**src/rtl/number_to_code_tx_pkg.sv**
```systemverilog
// Shared types and code constants for the number-to-code transmitter and its decoder.
package number_to_code_tx_pkg;

    typedef enum logic [1:0] {
        StIdle = 2'd0,
        StHold = 2'd1,
        StGap  = 2'd2
    } state_e;

    localparam int unsigned HoldCntW = 8;

    localparam logic [3:0] CodeNone = 4'b0000;
    localparam logic [3:0] Code0    = 4'b0001;
    localparam logic [3:0] Code1    = 4'b0010;
    localparam logic [3:0] Code2    = 4'b0011;
    localparam logic [3:0] Code3    = 4'b0100;

    function automatic logic [3:0] num_to_code(input logic [1:0] num);
        logic [3:0] code;
        code = CodeNone;
        unique case (num)
            2'd0: code = Code0;
            2'd1: code = Code1;
            2'd2: code = Code2;
            2'd3: code = Code3;
            default: code = CodeNone;
        endcase
        return code;
    endfunction

endpackage

```
**src/rtl/number_fifo.sv**
```systemverilog
// Small power-of-two FIFO with synchronous flush; head entry is read straight from
// the storage registers so the consumer can load it on the popping edge.
module number_fifo #(
    parameter int unsigned DEPTH = 4,
    parameter int unsigned WIDTH = 2
) (
    input  logic                   clk_i,
    input  logic                   rst_ni,
    input  logic                   push_i,
    input  logic                   pop_i,
    input  logic                   flush_i,
    input  logic [WIDTH-1:0]       data_i,
    output logic [WIDTH-1:0]       data_o,
    output logic [$clog2(DEPTH):0] level_o
);

    localparam int unsigned PtrW = $clog2(DEPTH);
    localparam int unsigned LvlW = PtrW + 1;
    localparam logic [LvlW-1:0] FullLvl = LvlW'(DEPTH);

    logic [WIDTH-1:0] mem_q [DEPTH];
    logic [PtrW-1:0]  wr_ptr_q, wr_ptr_d;
    logic [PtrW-1:0]  rd_ptr_q, rd_ptr_d;
    logic [LvlW-1:0]  level_q, level_d;
    logic             do_push, do_pop;

    // Full/empty guards live here so a misbehaving producer cannot corrupt state.
    assign do_push = push_i && !flush_i && (level_q != FullLvl);
    assign do_pop  = pop_i && !flush_i && (level_q != '0);

    always_comb begin
        wr_ptr_d = wr_ptr_q;
        rd_ptr_d = rd_ptr_q;
        level_d  = level_q;
        if (flush_i) begin
            wr_ptr_d = '0;
            rd_ptr_d = '0;
            level_d  = '0;
        end else begin
            if (do_push) begin
                wr_ptr_d = wr_ptr_q + 1'b1;
            end
            if (do_pop) begin
                rd_ptr_d = rd_ptr_q + 1'b1;
            end
            case ({do_push, do_pop})
                2'b10:   level_d = level_q + 1'b1;
                2'b01:   level_d = level_q - 1'b1;
                default: level_d = level_q;
            endcase
        end
    end

    always_ff @(posedge clk_i) begin
        if (!rst_ni) begin
            wr_ptr_q <= '0;
            rd_ptr_q <= '0;
            level_q  <= '0;
        end else begin
            wr_ptr_q <= wr_ptr_d;
            rd_ptr_q <= rd_ptr_d;
            level_q  <= level_d;
        end
    end

    always_ff @(posedge clk_i) begin
        if (do_push) begin
            mem_q[wr_ptr_q] <= data_i;
        end
    end

    assign data_o  = mem_q[rd_ptr_q];
    assign level_o = level_q;

endmodule

```
**src/rtl/number_to_code_tx.sv**
```systemverilog
// Queues 2-bit numbers and drives each as a 4-bit code for HOLD_CYCLES cycles,
// followed by a one-cycle zero gap that carries the done pulse.
module number_to_code_tx
    import number_to_code_tx_pkg::*;
#(
    parameter int unsigned HOLD_CYCLES = 4,
    parameter int unsigned FIFO_DEPTH  = 4
) (
    input  logic                        clk,
    input  logic                        rst_n,
    input  logic                        in_valid,
    input  logic [1:0]                  Number,
    output logic                        in_ready,
    input  logic                        flush,
    output logic [3:0]                  BCD,
    output logic                        code_valid,
    output logic                        done,
    output logic [$clog2(FIFO_DEPTH):0] level
);

    localparam int unsigned LvlW = $clog2(FIFO_DEPTH) + 1;
    localparam logic [LvlW-1:0]     FullLvl  = LvlW'(FIFO_DEPTH);
    localparam logic [HoldCntW-1:0] HoldLoad = HoldCntW'(HOLD_CYCLES - 1);

    state_e              state_q, state_d;
    logic [HoldCntW-1:0] hold_cnt_q, hold_cnt_d;
    logic [3:0]          bcd_q, bcd_d;
    logic                code_valid_q, code_valid_d;
    logic                done_q, done_d;

    logic                fifo_push, fifo_pop;
    logic [1:0]          head_num;
    logic [LvlW-1:0]     fifo_level;

    // Ready looks only at registered occupancy; a pop on the same edge does not help.
    assign in_ready  = (fifo_level != FullLvl) && !flush;
    assign fifo_push = in_valid && in_ready;

    number_fifo #(
        .DEPTH (FIFO_DEPTH),
        .WIDTH (2)
    ) u_fifo (
        .clk_i   (clk),
        .rst_ni  (rst_n),
        .push_i  (fifo_push),
        .pop_i   (fifo_pop),
        .flush_i (flush),
        .data_i  (Number),
        .data_o  (head_num),
        .level_o (fifo_level)
    );

    always_comb begin
        state_d      = state_q;
        hold_cnt_d   = hold_cnt_q;
        bcd_d        = bcd_q;
        code_valid_d = code_valid_q;
        done_d       = 1'b0;
        fifo_pop     = 1'b0;
        if (flush) begin
            state_d      = StIdle;
            hold_cnt_d   = '0;
            bcd_d        = CodeNone;
            code_valid_d = 1'b0;
        end else begin
            unique case (state_q)
                StIdle: begin
                    if (fifo_level != '0) begin
                        fifo_pop     = 1'b1;
                        bcd_d        = num_to_code(head_num);
                        code_valid_d = 1'b1;
                        hold_cnt_d   = HoldLoad;
                        state_d      = StHold;
                    end else begin
                        bcd_d        = CodeNone;
                        code_valid_d = 1'b0;
                    end
                end
                StHold: begin
                    if (hold_cnt_q == '0) begin
                        bcd_d        = CodeNone;
                        code_valid_d = 1'b0;
                        done_d       = 1'b1;
                        state_d      = StGap;
                    end else begin
                        hold_cnt_d = hold_cnt_q - 1'b1;
                    end
                end
                StGap: begin
                    state_d = StIdle;
                end
                default: begin
                    state_d      = StIdle;
                    bcd_d        = CodeNone;
                    code_valid_d = 1'b0;
                end
            endcase
        end
    end

    always_ff @(posedge clk) begin
        if (!rst_n) begin
            state_q      <= StIdle;
            hold_cnt_q   <= '0;
            bcd_q        <= CodeNone;
            code_valid_q <= 1'b0;
            done_q       <= 1'b0;
        end else begin
            state_q      <= state_d;
            hold_cnt_q   <= hold_cnt_d;
            bcd_q        <= bcd_d;
            code_valid_q <= code_valid_d;
            done_q       <= done_d;
        end
    end

    assign BCD        = bcd_q;
    assign code_valid = code_valid_q;
    assign done       = done_q;
    assign level      = fifo_level;

endmodule

```
**config.mk**
```make
export PLATFORM = asap7
export DESIGN_NAME = number_to_code_tx
export DESIGN_NICKNAME = d
export VERILOG_FILES = /design/src/rtl/number_to_code_tx_pkg.sv /design/src/rtl/number_fifo.sv /design/src/rtl/number_to_code_tx.sv
export SDC_FILE = /design/constraint.sdc
export NUM_CORES = 1
export LEC_CHECK = 0
export BUFFER_PORTS_ARGS = -buffer_cell BUFx4_ASAP7_75t_R
export CAP_MARGIN = 20
export CORE_UTILIZATION = 35
export CORNER = TC
export CTS_BUF_LIST = BUFx4_ASAP7_75t_R BUFx8_ASAP7_75t_R BUFx16f_ASAP7_75t_R
export DETAILED_ROUTE_END_ITERATION = 16
export PLACE_DENSITY = 0.61
export SLEW_MARGIN = 20
export SYNTH_ARGS = -nofsm -noshare
export SYNTH_HDL_FRONTEND = slang
export SYNTH_SLANG_ARGS = --single-unit
```
**constraint.sdc**
```tcl
# times in ps, capacitances in fF
create_clock -name clk -period 390 [get_ports clk]
set_input_delay 19.5 -clock clk [delete_from_list [all_inputs] [get_ports clk]]
set_output_delay 19.5 -clock clk [all_outputs]
set_load 2 [all_outputs]
```
==> impl_metrics.py, run 1 <==
metrics = {
    "critical_path": {
        "slowest_delay_ps": 69,
        "cp-end-kind": "register",
        "crit_path_cell_trace": "AND4x2, AOI211x1, OR2x6, OA211x2, AOI211x1",
        "cpMaxStageDelayCell": "DFFHQNx1",
        "cp_data_arrival_time_ps": 323,
        "crit_top_cell": "AOI211x1",
        "required_ps": 429,
        "criticalPathCategory": "reg -> reg",
        "crit_path_max_fanout": 8,
        "critPathLaunchType": "register",
    },
    "place": {
        "place_congestion": 0.489,
        "place_area_sq_um": 24.9,
        "placement.io_buffers": 14,
        "hpwlAfterDp_um": 258,
    },
    "power_and_ir_drop": {
        "seqPwrFrac": 0.517,
        "p_leak_nw": 23.3,
        "p_sw_w": 0.0000536,
        "p_comb_frac": 0.170,
        "powerDensity_nw_per_um2": 8140,
        "power_frac_clock": 0.313,
        "ir_drop_v": 0.00181,
        "p_int_w": 0.000157,
        "swShare": 0.254,
    },
    "detailed_routing": {
        "dr.pass1.iters": 2,
        "vias": 1435,
        "top_layer_used": "M5",
        "routed-wl-m3_um": 152,
        "postRouteWirelength_um": 341,
        "wl_per_cell_um": 1.36,
        "drc": 0,
        "m2Wirelength_um": 154,
        "m4_length_um": 23,
        "via_per_inst": 5.74,
        "dr.first_iter.drc_count": 15,
        "ant_nets": 0,
    },
    "cells_and_area": {
        "syn2layout_area_growth_pct": 16.7,
        "final_common_cell": "DFFHQNx1",
        "stdcell_area_sq_um": 25.9,
        "nets": 197,
        "final_cell_mix": "DFFHQNx1, INVx1, BUFx4",
        "layout-drive-gt1-share": 0.302,
        "antenna_cells": 0,
    },
    "global_route": {
        "grt_first_pass_wirelength_um": 559,
        "grt_start_max_net_pins": 15,
        "grt_pass1_vias": 1325,
        "grt.total_usage": 0.0452,
        "overflow": 0,
    },
    "timing": {
        "setup_viol": 0,
        "rsz0062_at_grt": "no",
        "finalCriticalPeriod_ps": 284,
        "hold_viol_final": 0,
        "fin_skew_ps": 3.10,
        "slew_violations": 0,
        "fmax_ghz": 3.52,
        "final.period_utilization": 0.729,
        "tightestPinTransition_ps": 113,
        "relSlewSlack": 0.648,
        "fin_setup_tns_ps": 0,
    },
    "floorplanning": {
        "core_area_sq_um": 61.7,
        "dieHeight_um": 9.96,
        "die_area_sq_um": 99.2,
        "ioPinCount": 16,
        "die_w_um": 9.96,
        "num_rows": 29,
        "start_util": 0.359,
    },
    "clock_network": {
        "cts.sinks": 32,
        "cts_max_path_buffers": 2,
        "cts.clk_slew.worst_paths_ps": 20,
        "cts-buffers-inserted": 5,
        "cts_tree": "built",
        "clk_latency_ps": 54,
        "postCtsSetupBuffers": 0,
        "htree_levels": 2,
        "cts_resized": 0,
        "clockRootBuffer": "BUFx4",
    },
    "yosys": {
        "ys_types": 26,
        "synth-simple-area-share": 0.261,
        "ys.flop_type": "DFFHQNx1",
        "ys_seq_elements": 32,
        "synthArstFlopShare": 0,
        "synth_xor_area_frac": 0.0361,
        "synth.avg_cell_area_sq_um": 0.128,
        "synth-compound-area-share": 0.213,
        "synthAdderAreaFrac": 0,
        "synthesis.nets": 179,
        "synth_comb_area_leader": "simple AND/OR/NAND/NOR gates",
        "synthesis.area_sq_um": 22.2,
        "syn_inst": 173,
        "ys_seq_area_frac": 0.420,
        "ys_warn_count": 1,
    },
    "flow_run": {
        "maxCapViolCount": 0,
    },
    "status": {
        "status": "finished clean",
    },
    "min_path": {
        "hp-class": "in -> reg",
    },
}
cell type report:
cell class                      count  area [sq um]
Tap cell                           58          1.69
Timing Repair Buffer               16          1.57
Sequential cell                    32          9.33
Tie cell                            1        0.0437
Clock inverter                      2         0.117
Multi-Input combinational cell    109          11.3
Clock buffer                        6         0.685
Inverter                           26          1.14
Fill cell                         314          35.8
layer usage:
| metal | up-vias | track usage |
|---|---|---|
| M2 | 764 | 0.103 |
| M5 | 0 | 0.0214 |
| M7 | - | 0 |
| M3 | 43 | 0.0768 |
| M6 | 0 | 0 |
| M4 | 8 | 0.0218 |
| M1 | 620 | - |
power by group through the flow:
stage / logic, W / registers, W / clock network [W]
floorplan: 0.0000305 / 0.000112 / 0
global placement: 0.0000356 / 0.000113 / 0
finish: 0.0000359 / 0.000109 / 0.0000659
detailed placement: 0.0000357 / 0.000113 / 0
global route: 0.0000378 / 0.000109 / 0.0000710
CTS: 0.0000361 / 0.000109 / 0.0000674
what timing repair did:
action,CTS,global route
hold endpoints to repair,4,0
endpoints found under the setup margin,0,0
hold buffers,2,0
Yosys cell counts (2+ instances only):
master    instances  share of area
OAI21x1           2          0.011
AO21x1           13          0.051
AND3x1            9          0.035
OR3x1            10          0.039
NAND2x1          14          0.055
OA21x2            5          0.023
AND2x2           10          0.039
BUFx2             5          0.016
XNOR2x2           4          0.029
AND4x1            6          0.028
DFFHQNx1         32           0.42
OR2x2             2         0.0079
NOR2x1            7          0.028
AND5x1            2          0.011
INVx1            26          0.051
OA211x2           8          0.042
AOI211x1          4          0.032
AOI21x1           6          0.032
worst max-delay path: cells and delay by family, from the launching register on:
| family | cells | cell delay (ps) |
|---|---|---|
| flops | 1 | 69 |
| simple gates | 2 | 96 |
| compound gates | 3 | 104 |
per-stage QoR:
step                      std cells   util  worst slack, ps  hold slack, ps  total power (W)
after floorplan                 173      -              120            27.0         0.000143
after global placement          240  0.404              113            54.1         0.000149
after detailed placement        240  0.404              109            54.0         0.000149
after CTS                       250  0.419              106            10.9         0.000213
after global routing            250  0.419             93.2            10.3         0.000218
final                           250  0.419              106            12.8         0.000211
registers in the layout (all words and copies together), names as in the netlist, named ones only:
name	cells
hold_cnt_q	8
u_fifo.mem_q	8
BCD	3
u_fifo.level_o	3
state_q	2
u_fifo.rd_ptr_q	2
u_fifo.wr_ptr_q	2
code_valid	1
done	1
cells by family after synthesis:
| kind of cell | after synthesis |
|---|---|
| AO/OA/AOI/OAI | 41 |
| XOR/XNOR | 5 |
| buffers and inverters | 31 |
| flip-flops | 32 |
| other | 1 |
| AND/OR/NAND/NOR | 63 |
worst paths after layout:
path                       from            endpoint  slack [ps]  cells after the start
max               hold_cnt_q[0]       hold_cnt_q[5]         106                      5
max reg2reg       hold_cnt_q[0]       hold_cnt_q[5]         106                      5
min reg2reg  u_fifo.mem_q[0][0]  u_fifo.mem_q[0][0]          54                      1
min                   Number[1]  u_fifo.mem_q[0][1]          13                      3
Power figures use the tool's default switching activity.
==> run 2, diff against run 1 <==
clock period = 280 ps   (was 390 ps; I/O delays follow)
==> run 2 against run 1 <==
Sequential share of layout area fell by 0.36 points. Combinational power rose by 41%. Sequential power rose by 39%. Routed wire length fell by 1.2%. Via count fell by 0.98%. Total power rose by 43%.
==> impl_metrics.py, run 2 (synthesized netlist as in run 1, its figures left out) <==
metrics = {
    "cells_and_area": {
        "post-route-util": 0.424,
        "multi_input_area_sq_um": 11.3,
        "final_common_cell": "DFFHQNx1",
        "antenna_cells": 0,
        "fillers": 339,
        "layout-drive-gt1-share": 0.309,
        "syn2layout_area_growth_pct": 17.9,
        "register_area_sq_um": 9.33,
        "nets": 199,
        "top_regs": "hold_cnt_q x8, u_fifo.mem_q x8",
        "final_cell_mix": "DFFHQNx1, INVx1, BUFx4",
    },
    "detailed_routing": {
        "ant_nets": 0,
        "dr.pass1.iters": 2,
        "m2Wirelength_um": 154,
        "postRouteWirelength_um": 337,
        "m4_length_um": 24,
        "via_per_inst": 5.64,
        "dr.first_iter.drc_count": 26,
        "routed-wl-m3_um": 147,
        "drc": 0,
        "wl_per_cell_um": 1.34,
        "vias": 1421,
    },
    "clock_network": {
        "cts_tree": "built",
        "cts_resized": 0,
        "clockRootBuffer": "BUFx4",
        "clk_latency_ps": 54,
        "htree_levels": 2,
        "cts.sinks": 32,
        "cts.clk_slew.worst_paths_ps": 20,
        "cts-buffers-inserted": 5,
        "cts_max_path_buffers": 2,
    },
    "timing": {
        "tightestPinTransition_ps": 109,
        "relSlewSlack": 0.659,
        "fin_skew_ps": 3.14,
        "fin_setup_tns_ps": 0,
        "final.setup.worst_slack_ps": 34.3,
        "finalCriticalPeriod_ps": 246,
        "final.period_utilization": 0.878,
        "setup_viol": 0,
        "rsz0062_at_grt": "no",
        "hold_viol_final": 0,
        "slew_violations": 0,
        "fmax_ghz": 4.07,
    },
    "global_route": {
        "overflow": 0,
        "grt_first_pass_wirelength_um": 591,
        "grt.total_usage": 0.0459,
        "grt_pass1_vias": 1369,
        "grt_start_max_net_pins": 15,
    },
    "place": {
        "place_congestion": 0.490,
        "placement.io_buffers": 14,
        "hpwlAfterDp_um": 255,
        "place_ws_ps": 32.7,
    },
    "critical_path": {
        "criticalPathCategory": "reg -> reg",
        "critPathLaunchType": "register",
        "cp-end-kind": "register",
        "cp_data_arrival_time_ps": 284,
        "required_ps": 319,
        "crit_path_max_fanout": 8,
    },
    "floorplanning": {
        "ioPinCount": 16,
        "dieHeight_um": 9.96,
        "start_util": 0.359,
        "die_area_sq_um": 99.2,
        "num_rows": 29,
        "die_w_um": 9.96,
        "core_area_sq_um": 61.7,
    },
    "power_and_ir_drop": {
        "p_leak_nw": 23.9,
        "finalPower_w": 0.000302,
        "p_int_w": 0.000230,
        "p_comb_frac": 0.167,
        "swShare": 0.239,
        "power_frac_clock": 0.331,
        "p_sw_w": 0.0000723,
        "ir_drop_v": 0.00243,
        "powerDensity_nw_per_um2": 11600,
        "seqPwrFrac": 0.502,
    },
    "min_path": {
        "hp-class": "in -> reg",
    },
    "flow_run": {
        "maxCapViolCount": 0,
    },
    "status": {
        "status": "finished clean",
    },
}
[run 2: changes by cell type in the layout (fill, tap and decap cells not counted)]
cell and delta:
BUFx3 +2, BUFx4 +2, INVx2 -2
[run 2: cell type report]
class / count / area share
multi-input cells: 109 / 0.433
flip-flops and latches: 32 / 0.357
repair buffers: 18 / 0.0669
well taps: 58 / 0.0647
inverters: 26 / 0.0435
clock buffers: 8 / 0.0340
tie cells: 1 / 0.00167
[run 2: timing repair]
action	CTS	global route
setup buffers	0	0
hold endpoints to repair	4	0
setup endpoints to repair	0	0
hold buffers	2	0
[run 2: power by group through the flow]
stage,registers [W],clock network (W),logic [W]
2_1_floorplan,0.000157,0,0.0000424
3_3_place_gp,0.000157,0,0.0000501
3_5_place_dp,0.000157,0,0.0000502
4_1_cts,0.000152,0.000103,0.0000509
5_1_grt,0.000152,0.000105,0.0000532
6_report,0.000152,0.000100,0.0000505
[run 2: worst paths after layout]
| path | start | end | slack, ps | cells past startpoint |
|---|---|---|---|---|
| setup / recovery | state_q[0] | hold_cnt_q[5] | 34 | 5 |
| hold / removal | Number[1] | u_fifo.mem_q[1][1] | 8 | 3 |
| setup reg to reg | state_q[0] | hold_cnt_q[5] | 34 | 5 |
| hold reg to reg | u_fifo.mem_q[0][0] | u_fifo.mem_q[0][0] | 54 | 1 |
[run 2: per-layer routing]
layer  share of wire  vias to the layer above  track usage
M1                 -                      624            -
M7                 0                        -            0
M6                 0                        0            0
M5             0.033                        0       0.0197
M4             0.071                       11       0.0189
M3              0.44                       47       0.0818
M2              0.46                      739        0.105
[run 2: worst max-delay path: stages, from the launching register on]
cell and delay, ps:
DFFHQNx1 73, NAND2x1 34, AOI21x1 30, OR2x6 41, OA211x2 37, AOI211x1 15
[run 2: through the flow]
step	area, sq um	instances	hold slack (ps)
floorplan	22.2	173	21.5
global placement	25.1	242	49.6
detailed placement	25.1	242	49.9
CTS	26.2	252	6.96
global route	26.2	252	6.99
finish	26.2	252	7.83
